==> src/rtl/tata_drain_pkg.sv <==
// Shared types and constants for the systolic-column drain collector.
// Holds the capture modes, FSM states, FIFO entry layout and the int32 saturation helper.
package tata_drain_pkg;

    localparam int TATA_NUM_ROWS = 8;
    localparam int TATA_DATA_W   = 48;
    localparam int ENTRY_ROW_W   = $clog2(TATA_NUM_ROWS);

    typedef enum logic [1:0] {
        MODE_MM    = 2'b00,
        MODE_FPMUL = 2'b10,
        MODE_FPADD = 2'b11
    } mode_t;

    typedef enum logic [1:0] {
        ST_IDLE      = 2'd0,
        ST_MM_DRAIN  = 2'd1,
        ST_FP_STREAM = 2'd2
    } drain_state_t;

    typedef struct packed {
        mode_t                   mode;
        logic [ENTRY_ROW_W-1:0]  row;
        logic                    last;
        logic [TATA_DATA_W-1:0]  data;
    } drain_entry_t;

    localparam logic [TATA_DATA_W-1:0] SAT_POS = 48'h0000_7FFF_FFFF;
    localparam logic [TATA_DATA_W-1:0] SAT_NEG = 48'hFFFF_8000_0000;

    // In range when every bit above bit 31 repeats the int32 sign bit.
    function automatic logic [TATA_DATA_W-1:0] sat_s32(input logic [TATA_DATA_W-1:0] v);
        if (v[TATA_DATA_W-1:31] == {(TATA_DATA_W-31){v[31]}}) return v;
        return v[TATA_DATA_W-1] ? SAT_NEG : SAT_POS;
    endfunction

endpackage

==> src/rtl/drain_fifo.sv <==
// Synchronous first-word-visible FIFO with occupancy count and drop flag.
// A push into a full FIFO is accepted only when a pop frees the slot in the same cycle.
module drain_fifo #(
    parameter type T     = logic,
    parameter int  DEPTH = 16,
    parameter int  AW    = $clog2(DEPTH)
) (
    input  logic        clk,
    input  logic        rst,
    input  logic        push,
    input  T            push_data,
    input  logic        pop,
    output T            head,
    output logic [AW:0] count,
    output logic        dropped
);

    localparam logic [AW:0] FULL = (AW+1)'(DEPTH);

    T              mem [DEPTH];
    logic [AW-1:0] wr_ptr;
    logic [AW-1:0] rd_ptr;
    logic          push_ok;

    assign push_ok = push && ((count != FULL) || pop);
    assign dropped = push && !push_ok;
    assign head    = mem[rd_ptr];

    always_ff @(posedge clk) begin
        if (push_ok) mem[wr_ptr] <= push_data;
    end

    // Pointers wrap naturally because DEPTH is a power of two.
    always_ff @(posedge clk or posedge rst) begin
        if (rst) begin
            wr_ptr <= '0;
            rd_ptr <= '0;
            count  <= '0;
        end else begin
            if (push_ok) wr_ptr <= wr_ptr + AW'(1);
            if (pop)     rd_ptr <= rd_ptr + AW'(1);
            case ({push_ok, pop})
                2'b10:   count <= count + (AW+1)'(1);
                2'b01:   count <= count - (AW+1)'(1);
                default: count <= count;
            endcase
        end
    end

endmodule

==> src/rtl/pe_col_drain.sv <==
// Bottom-edge collector for one systolic column: tags drained words, buffers them, hands them off.
// Define TATA_DRAIN_SAT_EN to saturate matmul words to int32 (sign-extended) at FIFO read.
module pe_col_drain
    import tata_drain_pkg::*;
#(
    parameter int NUM_ROWS   = TATA_NUM_ROWS,
    parameter int DATA_WIDTH = TATA_DATA_W,
    parameter int FIFO_DEPTH = 16,
    parameter int AFULL_LVL  = 8,
    parameter int ROW_W      = $clog2(NUM_ROWS)
) (
    input  logic                  clk,
    input  logic                  rst,
    input  logic [1:0]            mode_sel_in,
    input  logic                  drain_start,
    input  logic                  fp_start,
    input  logic                  fp_stop,
    input  logic                  col_valid_in,
    input  logic [DATA_WIDTH-1:0] col_in,
    input  logic                  err_clr,
    output logic                  out_valid,
    input  logic                  out_ready,
    output logic [DATA_WIDTH-1:0] out_data,
    output logic [ROW_W-1:0]      out_row,
    output logic                  out_last,
    output logic [1:0]            out_mode,
    output logic                  fifo_afull,
    output logic                  busy,
    output logic                  ovf_err
);

    localparam int CNT_W = $clog2(FIFO_DEPTH) + 1;

    drain_state_t          state, state_nxt;
    mode_t                 mode_q, mode_nxt;
    logic [ROW_W-1:0]      row_cnt, row_nxt;
    logic                  cap, cap_last, idle_drop;
    drain_entry_t          cap_entry, st_entry, head;
    logic                  st_valid;
    logic [CNT_W-1:0]      count;
    logic                  pop, fifo_drop;
    logic [DATA_WIDTH-1:0] data_sel;

    always_ff @(posedge clk or posedge rst) begin
        if (rst) begin
            state   <= ST_IDLE;
            mode_q  <= MODE_MM;
            row_cnt <= '0;
        end else begin
            state   <= state_nxt;
            mode_q  <= mode_nxt;
            row_cnt <= row_nxt;
        end
    end

    // Rows leave bottom-first, so the counter runs NUM_ROWS-1 down to 0.
    always_comb begin
        state_nxt = state;
        mode_nxt  = mode_q;
        row_nxt   = row_cnt;
        cap       = 1'b0;
        cap_last  = 1'b0;
        idle_drop = 1'b0;
        unique case (state)
            ST_IDLE: begin
                idle_drop = col_valid_in;
                if (drain_start && (mode_sel_in == 2'b00)) begin
                    state_nxt = ST_MM_DRAIN;
                    mode_nxt  = MODE_MM;
                    row_nxt   = ROW_W'(NUM_ROWS - 1);
                end else if (fp_start && mode_sel_in[1]) begin
                    state_nxt = ST_FP_STREAM;
                    mode_nxt  = mode_sel_in[0] ? MODE_FPADD : MODE_FPMUL;
                end
            end
            ST_MM_DRAIN: begin
                if (col_valid_in) begin
                    cap = 1'b1;
                    if (row_cnt == '0) begin
                        cap_last  = 1'b1;
                        state_nxt = ST_IDLE;
                    end else begin
                        row_nxt = row_cnt - ROW_W'(1);
                    end
                end
            end
            ST_FP_STREAM: begin
                cap = col_valid_in;
                if (fp_stop) state_nxt = ST_IDLE;
            end
            default: state_nxt = ST_IDLE;
        endcase
    end

    always_comb begin
        cap_entry      = '0;
        cap_entry.mode = mode_q;
        cap_entry.row  = (state == ST_MM_DRAIN) ? ENTRY_ROW_W'(row_cnt) : '0;
        cap_entry.last = cap_last;
        cap_entry.data = TATA_DATA_W'(col_in);
    end

    always_ff @(posedge clk or posedge rst) begin
        if (rst) begin
            st_valid <= 1'b0;
            st_entry <= '0;
        end else begin
            st_valid <= cap;
            st_entry <= cap_entry;
        end
    end

    drain_fifo #(
        .T     (drain_entry_t),
        .DEPTH (FIFO_DEPTH)
    ) u_fifo (
        .clk       (clk),
        .rst       (rst),
        .push      (st_valid),
        .push_data (st_entry),
        .pop       (pop),
        .head      (head),
        .count     (count),
        .dropped   (fifo_drop)
    );

    assign out_valid  = (count != '0);
    assign pop        = out_valid && out_ready;
    assign fifo_afull = (count >= CNT_W'(AFULL_LVL));
    assign busy       = (state != ST_IDLE);

    always_comb begin
        data_sel = head.data[DATA_WIDTH-1:0];
`ifdef TATA_DRAIN_SAT_EN
        if (head.mode == MODE_MM) data_sel = DATA_WIDTH'(sat_s32(head.data));
`endif
    end

    // Gate with out_valid so stale memory never shows on the port.
    assign out_data = out_valid ? data_sel : '0;
    assign out_row  = out_valid ? head.row[ROW_W-1:0] : '0;
    assign out_last = out_valid && head.last;
    assign out_mode = out_valid ? head.mode : 2'b00;

    always_ff @(posedge clk or posedge rst) begin
        if (rst)                         ovf_err <= 1'b0;
        else if (idle_drop || fifo_drop) ovf_err <= 1'b1;
        else if (err_clr)                ovf_err <= 1'b0;
    end

endmodule

==> config.mk <==
export PLATFORM = ihp-sg13g2
export DESIGN_NAME = pe_col_drain
export DESIGN_NICKNAME = d
export VERILOG_FILES = /design/src/rtl/tata_drain_pkg.sv /design/src/rtl/drain_fifo.sv /design/src/rtl/pe_col_drain.sv
export SDC_FILE = /design/constraint.sdc
export NUM_CORES = 1
export LEC_CHECK = 0
export ABC_AREA = 1
export BUFFER_PORTS_ARGS = -buffer_cell sg13g2_buf_2
export CAP_MARGIN = 10
export CORE_UTILIZATION = 50
export CTS_CLUSTER_SIZE = 4
export DETAILED_ROUTE_END_ITERATION = 6
export GPL_TIMING_DRIVEN = 0
export PLACE_DENSITY = 0.75
export SETUP_SLACK_MARGIN = 0.1
export SLEW_MARGIN = 20
export SYNTH_ARGS = -nofsm -noshare
export SYNTH_HDL_FRONTEND = slang
export SYNTH_SLANG_ARGS = --single-unit
==> constraint.sdc <==
create_clock -name clk -period 1.9 [get_ports clk]
set_input_delay 0.095 -clock clk [delete_from_list [all_inputs] [get_ports clk]]
set_output_delay 0.095 -clock clk [all_outputs]
set_load 0.01 [all_outputs]
== Word level (Yosys, flattened, before mapping) ==
Memory sizes are Yosys's and may differ from the RTL's.
Cells that the tools add are included.
Widths: inputs -> output; s select.

* Output and inout port bits: 58
* Input port bits: 58
* Register bits: 76
* RAM bits: 864
* Memories: 1

* Equal/unequal tests: 11
* Reductions and logical operators: 21
* Add/subtract/negate cells: 5
* Multiplexer cells: 28
* Magnitude comparators: 1

{| class="wikitable"
|+ Memories
! name !! depth !! bits a word !! read ports !! clocked after memory_dff !! wr ports !! line !! RTL
|-
| u_fifo.mem || 16 || 54 || 1 || 0 || 1 || drain_fifo.sv:20 || <nowiki>T mem [DEPTH];</nowiki>
|}

{| class="wikitable"
|+ Operators with widths
! operator !! number
|-
| $mux 48 || 1
|-
| $mux 2 || 8
|-
| $mux 3 || 5
|-
| $mux 1 || 10
|-
| $ne 2x2->1 const B || 5
|-
| $pmux 5 s2 || 1
|-
| $reduce_bool 2->1 || 5
|-
| $add 4x1->4 const B || 2
|-
| $reduce_and 4->1 || 2
|-
| $logic_and 1x1->1 || 6
|-
| $pmux 2 s3 || 1
|-
| $pmux 3 s2 || 1
|-
| $add 5x1->5 const B || 1
|-
| $ge 5x4->1 const B || 1
|-
| $ne 5x5->1 const B || 1
|-
| $reduce_bool 5->1 || 1
|-
| $sub 5x1->5 const B || 1
|-
| $eq 2x1->1 const B || 2
|-
| $eq 2x2->1 const B || 2
|-
| $logic_not 2->1 || 2
|-
| $logic_not 3->1 || 1
|-
| $ne 3x3->1 const B || 1
|-
| $sub 3x1->3 const B || 1
|-
| $logic_or 1x1->1 || 2
|-
| 3 further kinds || 3
|}

== Longest topological paths before layout ==
Gate-level depths: netlist of run 1.

* Word-level depth: 8
* Depth in mapped cells: 14

== By module ==
From an unflattened synthesis of run 1, not the netlist that was laid out.

* Cell total of the unflattened synthesis: 4691
* Area total of the unflattened synthesis: 79954.3 um2

{| class="wikitable"
|+ By module, submodules not included
! module !! seq. area each (um2) !! area each (um2) !! instances !! cells each
|-
| drain_fifo || 42963.2 || 75755.7 || 1 || 4507
|-
| pe_col_drain || 3086.3 || 4198.5 || 1 || 184
|}

== Least setup slack after synthesis of run 1 ==
No wires, ideal clock.

* Kind: reg-to-reg
* Start point: register u_fifo.count[0]
* End point: memory u_fifo.mem[7][44] in the netlist's numbering
* Path slack: 659 ps
* Data arrival time: 1113 ps
* Required time: 1772 ps
* Clock period less this slack: 1241 ps
* Stages on the path, launching flop included: 13
* Path buffers: 4
* Path through: dfrbpq_1 > buf_8 > nor2_2 > nand2_2 > nor3_2 > nor2_2 > inv_4 > nor3_2 > nand2_2 > buf_8 > buf_16 > buf_8 > o21ai_1

* Longest elaborated chain between the ends: 6

{| class="wikitable"
|+ RTL lines
! item !! line !! RTL
|-
| from (decl) || drain_fifo.sv:14 || <nowiki>output logic [AW:0] count,</nowiki>
|-
| from (signal assigned) || drain_fifo.sv:43 || <nowiki>2'b10: count <= count + (AW+1)'(1);</nowiki>
|-
| from (signal assigned) || drain_fifo.sv:44 || <nowiki>2'b01: count <= count - (AW+1)'(1);</nowiki>
|-
| from (signal assigned) || drain_fifo.sv:45 || <nowiki>default: count <= count;</nowiki>
|-
| $reduce_bool 5->1 || pe_col_drain.sv:127 || <nowiki>assign out_valid = (count != '0);</nowiki>
|-
| $logic_and 1x1->1 || pe_col_drain.sv:128 || <nowiki>assign pop = out_valid && out_ready;</nowiki>
|-
| $logic_or 1x1->1 (*) || drain_fifo.sv:25 || <nowiki>assign push_ok = push && ((count != FULL) || pop);</nowiki>
|-
| $logic_and 1x1->1 (*) || drain_fifo.sv:25 ||
|-
| $mux 1 (*) || drain_fifo.sv:30 || <nowiki>if (push_ok) mem[wr_ptr] <= push_data;</nowiki>
|-
| $mux 1 (not written as such) (*) || drain_fifo.sv:30 ||
|-
| to (decl) || drain_fifo.sv:20 ||
|}

Mark *: on every way between the ends. The rest lies on a longest branch, timed or not.

== Worst setup path after layout of run 1 ==
* Start point: register u_fifo.rd_ptr[0]
* End point: output out_data[35]

* Longest elaborated chain between the ends: 2

{| class="wikitable"
|+ RTL lines
! item !! line !! RTL
|-
| from (decl) || drain_fifo.sv:22 || <nowiki>logic [AW-1:0] rd_ptr;</nowiki>
|-
| from (signal assigned) || drain_fifo.sv:41 || <nowiki>if (pop) rd_ptr <= rd_ptr + AW'(1);</nowiki>
|-
| $mem_v2 16x54 || n/a ||
|-
| $mux 48 || pe_col_drain.sv:140 || <nowiki>assign out_data = out_valid ? data_sel : '0;</nowiki>
|-
| to (decl) || pe_col_drain.sv:23 || <nowiki>output logic [DATA_WIDTH-1:0] out_data,</nowiki>
|}

Every way passes these cells.

==> results of run 1 <==
sequential cells by signal (all words and copies together), names as in the netlist:
register       flops
u_fifo.count       5
u_fifo.wr_ptr      4
st_entry          54
state              2
u_fifo.mem       864
ovf_err            1
row_cnt            3
u_fifo.rd_ptr      4
mode_q             2
st_valid           1
cell usage in the layout, fill, tap and decap left out, types with 79 or more instances in the layout:
cell type and instances:
sg13g2_nand2_1 1032, sg13g2_dfrbpq_1 936, sg13g2_o21ai_1 878, sg13g2_tiehi 864, sg13g2_nand3_1 533, sg13g2_buf_16 444
sg13g2_nand2b_1 426, sg13g2_buf_2 337, sg13g2_buf_1 214, sg13g2_buf_8 208, sg13g2_buf_4 166, sg13g2_a21oi_1 136
sg13g2_inv_1 83, sg13g2_a21oi_2 79
layout make-up:
cell class | count | area (µm²) | area share, %
Inverter | 90 | 535 | 0.469
Clock buffer | 337 | 15300 | 13.4
Tie cell | 864 | 6270 | 5.50
Multi-Input combinational cell | 3225 | 28100 | 24.6
Antenna cell | 1 | 5.44 | 0.00477
Buffer | 415 | 6570 | 5.76
Sequential cell | 940 | 46100 | 40.4
Timing Repair Buffer | 678 | 11200 | 9.83
worst paths after layout:
path,startpoint,to,depth (start not counted)
setup / recovery,u_fifo.rd_ptr[0],out_data[35],11
min in group asynchronous,rst,st_entry[43],4
hold / removal,col_in[36],st_entry[36],2
hold reg to reg,mode_q[1],st_entry[53],0
setup reg to reg,u_fifo.count[0],u_fifo.mem[4][12],15
max in group asynchronous,rst,state[0],7
metrics by stage:
| step | area (µm²) | power, mW | hold WS [ns] | setup WS [ns] | instances |
|---|---|---|---|---|---|
| finish | 114000 | 113 | 0.135 | -0.219 | 6550 |
| global route | 114000 | 114 | 0.0492 | -0.211 | 6549 |
| CTS | 111000 | 105 | 0.0413 | -0.00757 | 6497 |
| detailed placement | 88800 | 64.8 | 0.186 | -0.671 | 6067 |
| global placement | 85700 | 62.3 | 0.186 | -0.960 | 5648 |
| floorplan | 84700 | 53.1 | 0.127 | 0.276 | 5534 |
power by group through the flow:
| stage | Combinational [mW] | Clock (mW) | Sequential [mW] |
|---|---|---|---|
| 2_1_floorplan | 13.0 | 0 | 40.1 |
| 3_3_place_gp | 21.6 | 0 | 40.7 |
| 3_5_place_dp | 23.8 | 0 | 41.0 |
| 4_1_cts | 30.0 | 34.5 | 40.9 |
| 5_1_grt | 36.0 | 35.9 | 42.1 |
| 6_report | 35.3 | 35.5 | 41.9 |
per-layer routing:
layer,track usage (%),vias to the layer above,share of wire [%]
Metal5,0.895,-,2.8
Metal4,8.92,1159,23
Metal3,30.7,6769,38
Metal2,44.7,22630,36
Metal1,-,19358,-
cell families (layout without fill, tap and decap cells):
family	count (synthesis)	after routing	share of synthesized area, %
buffers and inverters	505	1520	6.09
AOI/OAI and AO/OA	1160	1160	13.6
xor gates and xnor gates	10	10	0.185
other	1	865	0.00925
DFF	940	940	58.7
muxes	1	1	0.0231
and+or+nand+nor	2054	2054	21.4
what timing repair did:
action                                  CTS  global route
hold buffers                             61             0
gates cloned                              0             0
endpoints found under the setup margin  880           751
pin swaps                                87           148
hold endpoints to repair                 57             0
resized for setup                       899           390
setup buffers                            32            52
==> out/metrics.cfg, run 1 <==
[worst_setup_path]
critical_path.startpoint_type = flop
critical_path_arrival_ns = 2.02
critical_path.endpoint_type = output port
critical_path.most_common_cell = sg13g2_nand3_1
critical_path.max_stage_delay_ns = 0.20
critical_path_buf_inv_count = 6
path_delay_family = buffers and inverters
data_required_time_at_the_worst_endpoint_ns = 1.80
path_class = flop to output port
crit_slowest_cell = sg13g2_dfrbpq_2
worst_path_cell_chain = buf_8 > inv_8 > buf_16 > buf_1 > buf_4 > nand2b_1 > nand3_1 > nand3_1 > nand3_1 > a21oi_2 > buf_2
reg2reg_setup_slack_ns = -0.08
crit_path_max_fanout = 8

[sta]
report.final.setup_viol = 46
relSlewSlack_pct = 82.0
number_of_max_fanout_violations_in_the_final_report = 1
unrepaired_setup_endpoints_after_global_routing = yes
setup_tns_ns = -2.86
final_critical_path_time_including_i_o_delays_and_setup_ns = 2.12
skew_ns = 0.0238
worst_slew_pin_slew_ns = 0.451
slew_violations = 0
worst_slack_ns = -0.219
period_share_pct = 112
report.final.hold_viol_count = 0
achievable-frequency_mhz = 472

[die]
fp.dieH_um = 431
tap_cells = 0
core.rowCount = 104
die_area_um2 = 186000
io_pins = 116
core_area_um2 = 155000
die_x_um = 431
effective_utilization_at_floorplan_pct = 50.5

[logic_synthesis]
synth_top_cell_area_share_pct = 58.7
syn_area_per_cell_um2 = 16.8
synth.distinct_cells = 32
synthTopCellsByArea = sg13g2_dfrbpq_1 (59%), sg13g2_o21ai_1 (10%), sg13g2_nand2_1 (9.7%)
synth_most_common_cell = sg13g2_nand2_1
sequential_share_of_the_synthesized_area_pct = 58.7
synth_top_area_cell = sg13g2_dfrbpq_1
synth_seq_cells = 940
synth_top_flop_cell = sg13g2_dfrbpq_1
post_synth_inst_count = 4671
synth.top_cells.by_count = sg13g2_nand2_1 (1,045), sg13g2_dfrbpq_1 (940), sg13g2_o21ai_1 (878)
synthesis.yosys.warnings = 1
synth_area_um2 = 78500

[routing]
route.vias.total = 49916
detail_route.vias_per_cell = 7.62
detailroute.wirelength.metal3_um = 127000
drt-initial-drc-count = 8162
routed_wirelength_um = 337000
first_pass_iters = 7
metal4_wirelength_um = 77900
routedLengthmetal2_um = 123000
route.detailed.wl_per_inst_um = 51.5
drcViolationCount = 0
final_antenna_net_count = 0

[run_status]
status = finished with violations
violations = fanout limit, setup timing

[final_layout]
syn2layout_area_growth_pct = 45.4
drive_gt1_share_pct = 19.5
fin_nets = 6588
finish.utilization_pct = 73.3
final.fill_count = 5625

[global_route]
grt_usage_pct = 20.8
number_of_antenna_violations_at_the_first_check_in_global_routing = 0
gr-total-overflow = 0
first_pass_grt_wire_length_um = 415000
first_global_vias = 43312
pin_count_of_the_biggest_net_entering_global_routing = 17

[cts]
clock-sinks = 940
cts_tree = built
ctsLongestPathBuffers = 4
ctsHtreeMaxLevel = 6
reg_clk_slew_reported_paths_ns = 0.02
clk_latency_ns = 0.43
cts_root_buffer = sg13g2_buf_16
cts-buffers-inserted = 316

[power_and_ir_drop]
irDropWorstVdd_mv = 26.4
power.leakage_nw = 3890
intPower_mw = 78.2
net-switching-power_mw = 34.4
power.sequential.fraction_pct = 37.2
clock_power_share_pct = 31.5
p_sw_share_pct = 30.6
power.density_cell_area_nw_per_um2 = 988
comb_power_share_pct = 31.4

[place]
post-dp-hpwl_um = 210000
buffer_ports.inserted = 114
place_congestion = 0.492

[job]
maxCapViolCount = 0

[worst_hold_path]
min_path_type = input pin to flop

No activity file was read; power rests on OpenSTA's default activity.
==> inputs of run 2 (changes only) <==
CTS_BUF_LIST = sg13g2_buf_2 sg13g2_buf_4 sg13g2_buf_8   (was unset)
SLEW_MARGIN = unset   (was 20)
clock period = 2.2 ns   (was 1.9 ns; I/O delays follow)
==> run 2 against run 1 <==
  * Critical path type is now flop to flop
  * Global-route usage down 2.0 points
  * Count of clock-buffer cells in the layout stayed put
  * Non-clock buffer count fell by 76
  * Worst setup slack improved by 0.31 ns
  * The run ends with fanout limit unresolved
  * Largest cell class unchanged
  * Sequential power is 15% lower
==> out/metrics.cfg, run 2 (synthesis results as in run 1) <==
[sta]
fin_hold_ws_ns = 0.101  ; -0.0335 ns
skew_ns = 0.0267  ; +0.00290 ns
report.final.hold_viol_count = 0  ; unchanged
worst_slew_pin_slew_ns = 0.459  ; +0.00803 ns
number_of_max_fanout_violations_in_the_final_report = 1  ; unchanged
unrepaired_setup_endpoints_after_global_routing = yes
period_share_pct = 95.7
relSlewSlack_pct = 81.7  ; -0.32 points
report.final.setup_viol = 0  ; -100%
slew_violations = 0  ; unchanged
final_critical_path_time_including_i_o_delays_and_setup_ns = 2.10
achievable-frequency_mhz = 475

[die]
core.rowCount = 104  ; unchanged
io_pins = 116  ; unchanged
effective_utilization_at_floorplan_pct = 50.5  ; unchanged
tap_cells = 0  ; unchanged
fp.dieH_um = 431  ; unchanged
die_area_um2 = 186000  ; unchanged
die_x_um = 431  ; unchanged
core_area_um2 = 155000  ; unchanged

[power_and_ir_drop]
irDropWorstVdd_mv = 24.4  ; -7.7%
power.leakage_nw = 4140  ; +6.4%
power.total_mw = 77.9  ; -31%
power.density_cell_area_nw_per_um2 = 769  ; -22%

[cts]
cts_tree = built
reg_clk_slew_reported_paths_ns = 0.03  ; about the same
cts_root_buffer = sg13g2_buf_8
cts-buffers-inserted = 316  ; unchanged
clock-sinks = 940  ; unchanged
clk_latency_ns = 0.48  ; +0.05 ns
ctsHtreeMaxLevel = 6  ; unchanged
ctsLongestPathBuffers = 4  ; unchanged

[place]
buffer_ports.inserted = 114  ; unchanged
place_congestion = 0.492  ; unchanged
post-dp-hpwl_um = 210000  ; unchanged

[final_layout]
final_common_cell = sg13g2_nand2_1
largest_register_ffs = 864  ; unchanged
top_register_by_number_of_flip_flops = u_fifo.mem
syn2layout_area_growth_pct = 29.3
drive_gt1_share_pct = 16.1  ; -3.4 points
largest_registers = u_fifo.mem (864), st_entry (54), u_fifo.count (5)
fin_nets = 6512  ; -1.2%
mostFrequentLayoutCells = sg13g2_nand2_1 (1,044), sg13g2_dfrbpq_1 (938), sg13g2_o21ai_1 (878), sg13g2_tiehi (864), sg13g2_nand3_1 (533)
number_of_diodes = 0  ; -1

[worst_setup_path]
setup.worst_path.end = u_fifo.mem[9][35]
data_required_time_at_the_worst_endpoint_ns = 2.49  ; +0.69 ns
path_delay_family = buffers and inverters
critical_path_arrival_ns = 2.40  ; +0.38 ns
timing.rr.end = u_fifo.mem[9][35]
reg2reg_setup_slack_ns = 0.1  ; +0.18 ns
critical_path.most_common_cell = sg13g2_buf_8
worst-path-stages = 15  ; +4
worst_path_cell_chain = buf_8 > nor2_2 > nand2_2 > nor3_2 > nor2_2 > buf_8 > inv_4 > nor3_2 > nand2_1 > buf_4 > buf_2 > buf_8 > buf_4 > buf_1 > o21ai_1
crit_slowest_cell = sg13g2_buf_1
crit_path_max_fanout = 8  ; unchanged
critical_path.endpoint_type = flop
critical_path.startpoint_type = flop
path_class = flop to flop
timing.reg2reg.worst_path_depth = 15  ; unchanged
critical_path.max_stage_delay_ns = 0.25  ; +0.05 ns
critical_path_buf_inv_count = 8  ; +2
startpoint = u_fifo.count[1]
reg2reg_from = u_fifo.count[1]

[routing]
routedLengthmetal2_um = 111000  ; -9.9%
final_antenna_net_count = 0  ; unchanged
first_pass_iters = 5  ; -2
drcViolationCount = 0  ; unchanged
route.vias.total = 43752  ; -12%
detail_route.vias_per_cell = 6.76  ; -11%
routed_wirelength_um = 279000  ; -17%
drt-initial-drc-count = 5253  ; -36%
metal4_wirelength_um = 44100  ; -43%
detailroute.wirelength.metal3_um = 118000  ; -6.8%
route.detailed.wl_per_inst_um = 43.1  ; -16%

[job]
maxCapViolCount = 0  ; unchanged

[global_route]
first_pass_grt_wire_length_um = 374000  ; -9.9%
first_global_vias = 40542  ; -6.4%
pin_count_of_the_biggest_net_entering_global_routing = 17  ; unchanged
grt_usage_pct = 18.8  ; -2.0 points
gr-total-overflow = 0  ; unchanged
number_of_antenna_violations_at_the_first_check_in_global_routing = 0  ; unchanged

[worst_hold_path]
min_path_type = input pin to flop
holdPathStages = 2  ; unchanged

[run_status]
violations = fanout limit
status = finished with violations

[run 2: changes by cell type in the layout (fill, tap and decap cells not counted), sizes merged]
cell	change
antennanp	-1
buf	-76
[run 2: power by group]
part | switching (mW) | internal [mW] | total [mW]
Combinational | 15.4 | 9.90 | 25.3
Clock | 6.00 | 11.2 | 17.2
Sequential | 2.48 | 33.0 | 35.5
[run 2: area by class of cell]
type	instances	area, µm²
Fill cell	7365	54100
Sequential cell	940	46100
Multi-Input combinational cell	3225	27900
Clock buffer	337	7950
Timing Repair Buffer	602	7660
Tie cell	864	6270
Buffer	415	5110
Inverter	90	508
[run 2: worst min path at each step]
stage          startpoint  slack, ns           end
2_1_floorplan   col_in[0]       0.14   st_entry[0]
3_3_place_gp    mode_q[1]       0.20  st_entry[53]
3_5_place_dp   col_in[22]       0.20  st_entry[22]
4_1_cts         col_in[2]       0.03   st_entry[2]
5_1_grt         col_in[2]       0.05   st_entry[2]
6_report        col_in[2]       0.10   st_entry[2]
[run 2: routing by layer]
layer / share of wire (%) / track usage, % / vias up
Metal3: 42 / 29.8 / 3872
Metal2: 40 / 40.2 / 20349
Metal1: - / - / 19174
Metal5: 2.1 / 0.674 / -
Metal4: 16 / 5.65 / 357
[run 2: timing repair]
action,CTS,global route
pin swaps,27,44
setup endpoints to repair,440,283
resized for setup,508,200
setup buffers,5,3
hold endpoints to repair,57,0
hold buffers,61,0
gates cloned,0,0
[run 2: metrics by stage]
step | cells | instance area, µm² | worst slack [ns] | setup TNS, ns | util (%)
final | 6473 | 101000 | 0.0952 | 0 | 65.2
after global placement | 5648 | 85700 | -0.675 | -40.03 | 55.1
after floorplan | 5534 | 84700 | 0.561 | 0 | -
after detailed placement | 6067 | 88800 | -0.371 | -37.89 | 57.1
after global routing | 6473 | 101000 | 0.0353 | 0 | 65.2
after CTS | 6470 | 100000 | 0.0872 | 0 | 64.3
[run 2: worst register-to-register path, stage by stage (launching register included)]
cell	delay, ns
sg13g2_dfrbpq_1	0.19
sg13g2_buf_8	0.08
sg13g2_nor2_2	0.04
sg13g2_nand2_2	0.03
sg13g2_nor3_2	0.04
sg13g2_nor2_2	0.08
sg13g2_buf_8	0.10
sg13g2_inv_4	0.05
sg13g2_nor3_2	0.18
sg13g2_nand2_1	0.11
sg13g2_buf_4	0.11
sg13g2_buf_2	0.20
sg13g2_buf_8	0.14
sg13g2_buf_4	0.10
sg13g2_buf_1	0.25
sg13g2_o21ai_1	0.23
==> inputs of run 3 (changes only) <==
PLACE_DENSITY = 0.69   (was 0.75)
==> run 3 against run 2 <==
  * Via count is 2.1% lower
  * The flow still finishes with violations (fanout limit)
  * Largest cell class unchanged
  * Routed wire length fell by 0.89%
  * Power shrank 0.27%
  * Clock power barely moved
  * Register-to-register slack improved by 0.07 ns
==> out/metrics.cfg, run 3 (synthesis results as in run 1) <==
[die]
tap_cells = 0  ; unchanged
die_area_um2 = 186000  ; unchanged
core_area_um2 = 155000  ; unchanged
fp.dieH_um = 431  ; unchanged
effective_utilization_at_floorplan_pct = 50.5  ; unchanged
core.rowCount = 104  ; unchanged
io_pins = 116  ; unchanged
die_x_um = 431  ; unchanged

[sta]
worst_slack_ns = 0.102  ; +0.00720 ns
final_critical_path_time_including_i_o_delays_and_setup_ns = 2.10  ; -0.00720 ns
report.final.hold_viol_count = 0  ; unchanged
number_of_max_fanout_violations_in_the_final_report = 1  ; unchanged
fin_hold_ws_ns = 0.109  ; +0.00794 ns
relSlewSlack_pct = 82.3  ; +0.59 points
report.final.setup_viol = 0  ; unchanged
slew_violations = 0  ; unchanged
unrepaired_setup_endpoints_after_global_routing = yes
skew_ns = 0.0213  ; -0.00542 ns
worst_slew_pin_slew_ns = 0.445  ; -0.0147 ns
achievable-frequency_mhz = 477  ; +0.34%
period_share_pct = 95.3  ; -0.33 points

[run_status]
status = finished with violations
violations = fanout limit

[routing]
drcViolationCount = 0  ; unchanged
first_pass_iters = 5  ; unchanged
route.vias.total = 42855  ; -2.1%
route.detailed.wl_per_inst_um = 42.7  ; -0.87%
drt-initial-drc-count = 5069  ; -3.5%
detail_route.vias_per_cell = 6.62  ; -2.0%
final_antenna_net_count = 0  ; unchanged
routed_wirelength_um = 276000  ; -0.89%

[worst_hold_path]
min_path_type = input pin to flop

[place]
post-dp-hpwl_um = 212000  ; +1.0%
buffer_ports.inserted = 114  ; unchanged
place_congestion = 0.492  ; -0.10%
dp_worst_setup_slack_ns = -0.393  ; -0.0213 ns

[cts]
cts_tree = built
ctsHtreeMaxLevel = 6  ; unchanged
clock-sinks = 940  ; unchanged
reg_clk_slew_reported_paths_ns = 0.02  ; about the same
clk_latency_ns = 0.48  ; about the same
ctsLongestPathBuffers = 4  ; unchanged
cts_root_buffer = sg13g2_buf_8
cts-buffers-inserted = 316  ; unchanged

[job]
maxCapViolCount = 0  ; unchanged

[global_route]
gr-total-overflow = 0  ; unchanged
pin_count_of_the_biggest_net_entering_global_routing = 17  ; unchanged
grt_usage_pct = 18.7  ; about the same
number_of_antenna_violations_at_the_first_check_in_global_routing = 0  ; unchanged
first_pass_grt_wire_length_um = 371000  ; -0.69%
first_global_vias = 39645  ; -2.2%

[power_and_ir_drop]
irDropWorstVdd_mv = 48.4  ; +99%
power.leakage_nw = 4100  ; -0.90%
power.density_cell_area_nw_per_um2 = 767  ; -0.14%

[worst_setup_path]
data_required_time_at_the_worst_endpoint_ns = 2.09  ; -0.40 ns
crit_path_max_fanout = 8  ; unchanged
critical_path_arrival_ns = 1.99  ; -0.41 ns
path_class = flop to output port
critical_path.startpoint_type = flop
critical_path.endpoint_type = output port

[final_layout]
largest_register_ffs = 864  ; unchanged
syn2layout_area_growth_pct = 29.1
final_common_cell = sg13g2_nand2_1
drive_gt1_share_pct = 16.1  ; +0.049 points
fin_nets = 6511  ; -0.015%
number_of_diodes = 0  ; unchanged
mostFrequentLayoutCells = sg13g2_nand2_1 (1,044), sg13g2_dfrbpq_1 (939), sg13g2_o21ai_1 (878), sg13g2_tiehi (864), sg13g2_nand3_1 (533)
finish.utilization_pct = 65.1  ; -0.084 points
final.fill_count = 7657  ; +4.0%
top_register_by_number_of_flip_flops = u_fifo.mem
largest_registers = u_fifo.mem (864), st_entry (54), u_fifo.count (5)

-- run 3: power by group --
part | switching [mW] | total, mW | internal, mW
Clock | 5.96 | 17.2 | 11.2
Combinational | 15.2 | 25.1 | 9.90
Sequential | 2.44 | 35.4 | 33.0
Total | 23.6 | 77.7 | 54.1
-- run 3: final cells by class --
type                       instances  area [µm²]  area share [%]
timing repair buffer             601        7460            7.37
tie                              864        6270            6.19
sequential                       940       46100            45.5
clock buffer                     337        7950            7.85
inverter                          90         508           0.502
buffer                           415        5230            5.16
multi-input combinational       3225       27800            27.5
-- run 3: repair_timing --
item / 4_1_cts / 5_1_grt
pin swaps: 20 / 47
setup endpoints to repair: 376 / 404
gates resized for setup: 515 / 204
hold buffers: 61 / 0
setup buffers: 3 / 6
endpoints found under the hold margin: 57 / 0
cloned: 0 / 0
-- run 3: routing by layer --
| metal | up-vias | wire, µm | GRT usage [%] |
|---|---|---|---|
| Metal4 | 281 | 33900 | 3.26 |
| Metal2 | 20154 | 113000 | 40.7 |
| Metal1 | 19166 | - | - |
| Metal3 | 3254 | 125000 | 31.4 |
| Metal5 | - | 4230 | 0.540 |
-- run 3: critical path, cell delays in order, from the launching register on --
cell	delay (ns)
sg13g2_dfrbpq_1	0.17
sg13g2_buf_2	0.11
sg13g2_inv_2	0.07
sg13g2_buf_1	0.27
sg13g2_buf_2	0.32
sg13g2_a21oi_1	0.08
sg13g2_nand3_1	0.11
sg13g2_nand3_1	0.13
sg13g2_a21oi_2	0.15
sg13g2_buf_2	0.12
-- run 3: final timing paths --
kind | startpoint | endpoint | slack, ns | cells after the start
max | u_fifo.rd_ptr[2] | out_data[17] | 0.10 | 9
min | col_in[35] | st_entry[35] | 0.11 | 2
max reg2reg | u_fifo.count[1] | u_fifo.mem[8][5] | 0.17 | 15
min reg2reg | mode_q[1] | st_entry[53] | 0.21 | 0
max in group asynchronous | rst | st_entry[52] | 0.91 | 6
min in group asynchronous | rst | st_entry[46] | 0.32 | 3
-- run 3: stage by stage --
step	TNS, ns	cells	instance area, µm²	power (mW)
3_3_place_gp	-44.30	5648	85700	54.1
2_1_floorplan	0	5534	84700	45.9
6_report	0	6472	101000	77.7
5_1_grt	-0.0145	6472	101000	80.0
4_1_cts	0	6466	100000	75.2
3_5_place_dp	-26.06	6065	88800	56.1
